**src/rtl/alu_exec_ctrl.sv**
```systemverilog
// Execute-stage sequencer: accepts decoded ALU ops over valid/ready, runs single-cycle ops
// directly, runs unsigned div as a restoring divider, and emits registered writeback plus
// one-cycle branch/flush and illegal-opcode pulses.
module alu_exec_ctrl #(
  parameter int unsigned WIDTH = 32,
  parameter int unsigned RD_W  = 7,
  parameter int unsigned OP_W  = 5
) (
  input  logic             clk,
  input  logic             rst,
  input  logic             in_valid,
  output logic             in_ready,
  input  logic [OP_W-1:0]  in_opcode,
  input  logic [RD_W-1:0]  in_rd,
  input  logic [WIDTH-1:0] in_rs,
  input  logic [WIDTH-1:0] in_rsi,
  input  logic [WIDTH-1:0] in_rt,
  output logic             out_valid,
  input  logic             out_ready,
  output logic [OP_W-1:0]  out_opcode,
  output logic [RD_W-1:0]  out_rd,
  output logic [WIDTH-1:0] out_result,
  output logic             branch_taken,
  output logic [RD_W-1:0]  branch_target,
  output logic             flush,
  output logic             busy,
  output logic             err_illegal
);

  localparam int unsigned CntW = (WIDTH > 1) ? $clog2(WIDTH) : 1;

  localparam logic [OP_W-1:0] OpNop  = OP_W'(0);
  localparam logic [OP_W-1:0] OpLv   = OP_W'(1);
  localparam logic [OP_W-1:0] OpMlt  = OP_W'(2);
  localparam logic [OP_W-1:0] OpDiv  = OP_W'(3);
  localparam logic [OP_W-1:0] OpRest = OP_W'(4);
  localparam logic [OP_W-1:0] OpSum  = OP_W'(5);
  localparam logic [OP_W-1:0] OpCp   = OP_W'(6);
  localparam logic [OP_W-1:0] OpB    = OP_W'(7);
  localparam logic [OP_W-1:0] OpBeg  = OP_W'(8);
  localparam logic [OP_W-1:0] OpSlr  = OP_W'(9);
  localparam logic [OP_W-1:0] OpGp   = OP_W'(10);

  typedef enum logic [1:0] {StIdle, StDiv, StWaitOut} state_e;

  state_e           state_q;
  logic [WIDTH-1:0] dvd_q;   // dividend shifting out, quotient shifting in
  logic [WIDTH-1:0] dvs_q;
  logic [WIDTH-1:0] rem_q;
  logic [CntW-1:0]  cnt_q;
  logic [RD_W-1:0]  div_rd_q;

  logic             out_free;
  logic             accept;
  logic [WIDTH:0]   div_sh;
  logic [WIDTH:0]   div_diff;
  logic             q_bit;
  logic [WIDTH-1:0] rem_next;
  logic [WIDTH-1:0] quo_next;
  logic [WIDTH-1:0] wb_result;
  logic             beg_taken;

  // Handshake, one restoring-divide step and single-cycle result decode
  always_comb begin
    out_free  = !out_valid || out_ready;
    in_ready  = (state_q == StIdle) && out_free;
    accept    = in_valid && in_ready;
    busy      = (state_q != StIdle);

    div_sh    = {rem_q, dvd_q[WIDTH-1]};
    div_diff  = div_sh - {1'b0, dvs_q};
    q_bit     = !div_diff[WIDTH];
    rem_next  = q_bit ? div_diff[WIDTH-1:0] : div_sh[WIDTH-1:0];
    quo_next  = {dvd_q[WIDTH-2:0], q_bit};

    beg_taken = {{(WIDTH-RD_W){1'b0}}, in_rd} > in_rs;

    wb_result = '0;
    case (in_opcode)
      OpLv, OpCp: wb_result = in_rsi;
      OpMlt:      wb_result = in_rs * in_rt;
      OpRest:     wb_result = in_rs - in_rt;
      OpSum:      wb_result = in_rs + in_rt;
      OpSlr:      wb_result = (in_rt >= WIDTH'(WIDTH)) ? '0 : (in_rs << in_rt[CntW-1:0]);
      OpGp:       wb_result = in_rs;
      default:    wb_result = '0;
    endcase
  end

  // Sequencer state, divider datapath and all registered outputs
  always_ff @(posedge clk or negedge rst) begin
    if (!rst) begin
      state_q       <= StIdle;
      dvd_q         <= '0;
      dvs_q         <= '0;
      rem_q         <= '0;
      cnt_q         <= '0;
      div_rd_q      <= '0;
      out_valid     <= 1'b0;
      out_opcode    <= '0;
      out_rd        <= '0;
      out_result    <= '0;
      branch_taken  <= 1'b0;
      branch_target <= '0;
      flush         <= 1'b0;
      err_illegal   <= 1'b0;
    end else begin
      branch_taken <= 1'b0;
      flush        <= 1'b0;
      err_illegal  <= 1'b0;
      if (out_valid && out_ready) out_valid <= 1'b0;

      case (state_q)
        StIdle: begin
          if (accept) begin
            case (in_opcode)
              OpNop: ;
              OpLv, OpMlt, OpRest, OpSum, OpCp, OpSlr, OpGp: begin
                out_valid  <= 1'b1;
                out_opcode <= in_opcode;
                out_rd     <= in_rd;
                out_result <= wb_result;
              end
              OpDiv: begin
                if (in_rt == '0) begin
                  out_valid  <= 1'b1;
                  out_opcode <= in_opcode;
                  out_rd     <= in_rd;
                  out_result <= '1;
                end else begin
                  dvd_q    <= in_rs;
                  dvs_q    <= in_rt;
                  rem_q    <= '0;
                  cnt_q    <= '0;
                  div_rd_q <= in_rd;
                  state_q  <= StDiv;
                end
              end
              OpB: begin
                branch_taken  <= 1'b1;
                flush         <= 1'b1;
                branch_target <= in_rd;
              end
              OpBeg: begin
                if (beg_taken) begin
                  branch_taken  <= 1'b1;
                  flush         <= 1'b1;
                  branch_target <= in_rt[RD_W-1:0];
                end
              end
              default: err_illegal <= 1'b1;
            endcase
          end
        end
        StDiv: begin
          rem_q <= rem_next;
          dvd_q <= quo_next;
          cnt_q <= cnt_q + 1'b1;
          if (cnt_q == CntW'(WIDTH - 1)) begin
            if (out_free) begin
              out_valid  <= 1'b1;
              out_opcode <= OpDiv;
              out_rd     <= div_rd_q;
              out_result <= quo_next;
              state_q    <= StIdle;
            end else begin
              state_q <= StWaitOut;
            end
          end
        end
        StWaitOut: begin
          // Quotient parked in dvd_q until the writeback register frees up
          if (out_free) begin
            out_valid  <= 1'b1;
            out_opcode <= OpDiv;
            out_rd     <= div_rd_q;
            out_result <= dvd_q;
            state_q    <= StIdle;
          end
        end
        default: state_q <= StIdle;
      endcase
    end
  end

endmodule
```
**config.mk**
```make
export PLATFORM = ihp-sg13g2
export DESIGN_NAME = alu_exec_ctrl
export DESIGN_NICKNAME = d
export VERILOG_FILES = /design/src/rtl/alu_exec_ctrl.sv
export SDC_FILE = /design/constraint.sdc
export NUM_CORES = 2
export LEC_CHECK = 0
export BUFFER_PORTS_ARGS = -buffer_cell sg13g2_buf_1
export CAP_MARGIN = 15
export CORE_MARGIN = 20
export CORE_UTILIZATION = 55
export CTS_CLUSTER_SIZE = 8
export DETAILED_ROUTE_END_ITERATION = 8
export PLACE_DENSITY = 0.8
export SLEW_MARGIN = 15
export SYNTH_ARGS = -nofsm -noshare
export SYNTH_HDL_FRONTEND = slang
export SYNTH_SLANG_ARGS = --single-unit
```
**constraint.sdc**
```tcl
create_clock -name clk -period 5.4 [get_ports clk]
set_clock_uncertainty 0.05 [all_clocks]
set_input_delay 1.08 -clock clk [delete_from_list [all_inputs] [get_ports clk]]
set_output_delay 1.08 -clock clk [all_outputs]
set_load 0.05 [all_outputs]
```
# After elaboration in Yosys (flattened, before gate mapping)
# Index checks and enable logic that the tools add are counted.
totals:
  elab_cells: 123
  rom_bits: 0
  output_inout_bits: 57
  reg_bits: 164
  n_memories: 0
  latchBits: 0
  in_bits: 112
  mem_bits_rw: 0
op_classes:
  magnitude_cmp: 2
  bitwise_logic: 1
  div: 0
  n_reduce_logical: 22
  n_mux: 57
  shifts: 1
  n_eq_ne: 22
  add_sub_neg: 4
  multipliers: 1
op_table:
  columns: ["operator", "n"]
  rows:
  - ["$mux 32", 13]
  - ["$pmux 32 s2", 3]
  - ["$pmux 32 s6", 1]
  - ["$pmux 32 s3", 1]
  - ["$mux 5", 7]
  - ["$mux 7", 5]
  - ["$sub 33x32->33", 1]
  - ["$add 32x32->32", 1]
  - ["$ge 32x6->1 const B", 1]
  - ["$gt 7x32->1", 1]
  - ["$logic_not 32->1", 1]
  - ["$mul 32x32->32", 1]
  - ["$shl 32x5->32", 1]
  - ["$sub 32x32->32", 1]
  - ["$pmux 7 s2", 2]
  - ["$pmux 7 s3", 1]
  - ["$eq 5x3->1 const B", 4]
  - ["$pmux 5 s2", 2]
  - ["$eq 5x4->1 const B", 3]
  - ["$pmux 5 s3", 1]
  - ["$mux 2", 6]
  - ["$ne 2x2->1 const B", 6]
  - ["$reduce_and 4->1", 3]
  - ["$mux 1", 11]
  - ["other kinds (25)", 33]

# Depth between registers and ports, before layout
depth:
  depth_word: 6
  depth_mapped: 37
  mapped_depth_nobuf: 28

# Worst setup path before layout
# OpenSTA, ideal clock, no wires.
synth_timing:
  kind: "in2reg"
  start: "input port in_rs[0]"
  end: "register out_result[31]"
  cell_stages: 35
  required_time_ns: 5.222
  path_slack_ns: 0.343
  path_buffers: 8
  setup_ns: 0.128
  arrival_time_ns: 4.879
  cell_sequence: "buf_2 > buf_8 > buf_4 > a22oi_1 > nand2b_1 > buf_1 > xor2_1 > xor2_1 > xnor2_1 > nand2_1 > or3_1 > and3_1 > buf_1 > or3_1 > buf_1 > a21o_1 > buf_2 > a221oi_1 > nor4_2 > a22oi_1 > o21ai_1 > a221oi_1 > a21oi_1 > a221oi_1 > buf_4 > a221oi_1 > or4_2 > a22oi_1 > o21ai_1 > a21oi_1 > a21oi_2 > o21ai_1 > xnor2_1 > a21oi_1 > a22oi_1"
synth_via:
  elab_chain_cells: 6
  word_cells_on_any_way: 9
  cone_classes: "add/sub: 2; mul: 1; shift: 1; mux: 5"
synth_rtl:
  columns: ["element", "line_no", "source"]
  rows:
  - ["start: declaration", "15", "input logic [WIDTH-1:0] in_rs,"]
  - ["parallel branches: the longest is 2 deep, another holds $mul 32x32->32", null, null]
  - ["$pmux 32 s6 (*)", "79", "case (in_opcode)"]
  - ["$pmux 32 s2 (*)", "116", "case (in_opcode)"]
  - ["$mux 32 (*)", "115", "if (accept) begin"]
  - ["$pmux 32 s3 (*)", "113", "case (state_q)"]
  - ["end signal: assignment", "122", "out_result <= wb_result;"]
  - ["end signal: assignment", "164", "out_result <= quo_next;"]
  - ["end signal: assignment", "177", "out_result <= dvd_q;"]
  - ["end: declaration", "22", "output logic [WIDTH-1:0] out_result,"]
# Mark *: on every way between the ends. The select of a mux whose other input is x is not followed.
# A chain may end at the register's enable or synchronous reset.

# Final worst setup path
layout_timing:
  start: "input port in_rs[3]"
  end: "register out_result[29]"
# Same word-level chain as after synthesis.

==> results_dict.tcl <==
set metrics [dict create \
    h-tree-depth 5 \
    cp_slowest_cell "a221oi_1" \
    hold_class "reg -> reg" \
    wl_mm 174 \
    critPathLaunchType "primary input" \
    hold_viol 0 \
    area_delta_synth_final_pct 15.7 \
    antenna_left 0 \
    antenna_found_initial 1 \
    ys.flop_type "dfrbpq_1" \
    vias 42500 \
    place_ws_ns -0.423 \
    syn_avg_cell_area_sq_um 11.2 \
    max-cap-violations 0 \
    drv_fanout 1 \
    crit_arrival_ns 5.68 \
    syn_nets 5748 \
    grt.overflow.total 0 \
    reg2reg_from "dvs_q[9]" \
    yosysWarnings 1 \
    worst_pin_slew_ns 0.483 \
    drcViolationCount 0 \
    start_util_pct 55.6 \
    cts.clk_slew.worst_paths_ns 0.02 \
    totalNegativeSetupSlack_ns -0.833 \
    run_status "finished, violations left" \
    dp_hpwl_mm 145 \
    ys_ff_latch 164 \
    cts_num_sinks 164 \
    drt-initial-drc-count 3703 \
    relSlewSlack_pct 80.8 \
    synthDistinctLibCells 37 \
    startpoint "in_rs[3]" \
    setup_viol 7 \
    die_h_um 379 \
    tap_cells 0 \
    viasPerCell 6.35 \
    period_share_pct 103 \
    clock_path_buffers 3 \
    rows 89 \
    grt_pass1_vias 38500 \
    gp_congestion 0.639 \
    grt_max_degree 17 \
    netlist_area_sq_um 63300 \
    first_pass_iters 7 \
    cts_root_buf "buf_16" \
    dieWidth_um 379 \
    slew_viol_final 0 \
    place.port_buffers 168 \
    fin_nets 6802 \
    crit_top_cell "o21ai_1" \
    antenna_cells 0 \
    period_minus_slack_ns 5.58 \
    failed_checks "fanout limit, setup timing" \
    drive_gt1_share_pct 4.83 \
    routedWlPerCell_um 26.0 \
    fmax_mhz 179 \
    pin_count 169 \
    cp_max_fo 8 \
    rsz0062_at_grt "true" \
    synthCells 5636 \
    core-area_sq_um 114000 \
    cts-buffers-inserted 49 \
    dpl_cell_area_sq_um 69900 \
    clk_latency_ns 0.30 \
    final_common_cell "buf_1" \
    min_from "out_opcode[4]" \
    die_area_sq_um 144000 \
    layout_common_cells "1,319 x buf_1, 995 x nand2_1, 837 x xnor2_1" \
    critPathRequiredTime_ns 5.51 \
    cpPeakStageDelay_ns 0.24 \
    grt_usage_pct 15.1 \
    setup_ws_ns -0.175 \
    worst_setup_path_end_kind "register" \
    tritoncts "done" \
    design_area_sq_um 73300 \
    ys_seq_area_share_pct 12.7 \
    grt_pass1_wl_mm 261 \
    path_class "in -> reg" \
]
[stage by stage]
step | cells | util, % | hold WS (ns)
final | 6692 | 64.3 | 0.216
after floorplan | 5636 | - | 0.210
after global placement | 6553 | 61.3 | 0.216
after CTS | 6626 | 63.4 | 0.222
after global routing | 6692 | 64.3 | 0.236
after detailed placement | 6553 | 61.3 | 0.216
[final cells by class]
cell class              count  area [sq um]
clock buffers              49          2220
clock inverters             4          21.8
fillers                  6160         40700
inverters                 177           973
multi-input cells        4759         49400
flip-flops and latches    164          8030
repair buffers           1539         12600
[repair_timing]
action,CTS,global route
pin swaps,25,109
gates resized for setup,7,97
endpoints found under the hold margin,0,0
hold buffers,0,0
setup endpoints to repair,5,14
setup buffers,20,69
cloned,0,0
[registers in the layout, summed over array words and instances, names as in the netlist]
name and cells:
div_rd_q 7, err_illegal 1, out_rd 7, out_result 32, dvd_q 32, flush 1, out_valid 1, out_opcode 5
rem_q 32, dvs_q 32, state_q 2, cnt_q 5, branch_target 7
[routing by layer]
| layer | up-vias | wire length, um | global-route usage, % |
|---|---|---|---|
| Metal1 | 20800 | - | - |
| Metal2 | 18800 | 78300 | 36.2 |
| Metal3 | 2803 | 74000 | 23.5 |
| Metal4 | 108 | 20700 | 1.96 |
| Metal5 | - | 889 | 0.0142 |
[critical path: cells and delay by family]
kind                   cells  cell delay, ns
AO/OA/AOI/OAI             19            2.72
buffers and inverters      8            0.76
XOR/XNOR                   4            0.52
AND/OR/NAND/NOR            5            0.61
[synth_stat cells, types with 22 or more instances]
master    number  share of area, %
buf_2         65              0.93
nand2_1     1001                11
buf_8         32               1.2
nand4_1       64               1.1
or2_1        136               1.9
mux2_1       117               3.4
nor3_1        80               1.1
a221oi_1      96               2.2
xor2_1       233               5.3
nor4_1        35              0.60
a21oi_1      378               5.4
buf_4         37              0.85
nand3b_1      22              0.44
o21ai_1      618               8.9
inv_1        172               1.5
buf_1        394               4.5
nand2b_1     119               1.7
xnor2_1      837                19
and2_1       155               2.2
dfrbpq_1     164                13
nor2b_1       97               1.4
a22oi_1       89               1.5
a21o_1        94               1.9
nor2_1       436               5.0
nand3_1       71               1.0
[kinds of logic after synthesis]
logic type / share of synthesized area [%]
mux: 3.53
xor+xnor: 24.5
flops: 12.7
simple gates: 29.6
compound gates: 20.0
buf+inv: 9.60
[worst paths after layout]
check	end	cells after the start	slack, ns
setup reg to reg	rem_q[21]	30	0.44
min in group asynchronous	dvs_q[24]	1	1.08
setup / recovery	out_result[29]	36	-0.18
hold / removal	out_opcode[4]	1	0.22
hold reg to reg	out_opcode[4]	1	0.22
max in group asynchronous	dvd_q[17]	5	3.12
Power is not shown: default switching activity piles up to over one toggle a cycle in this logic, so the estimate is an artifact.
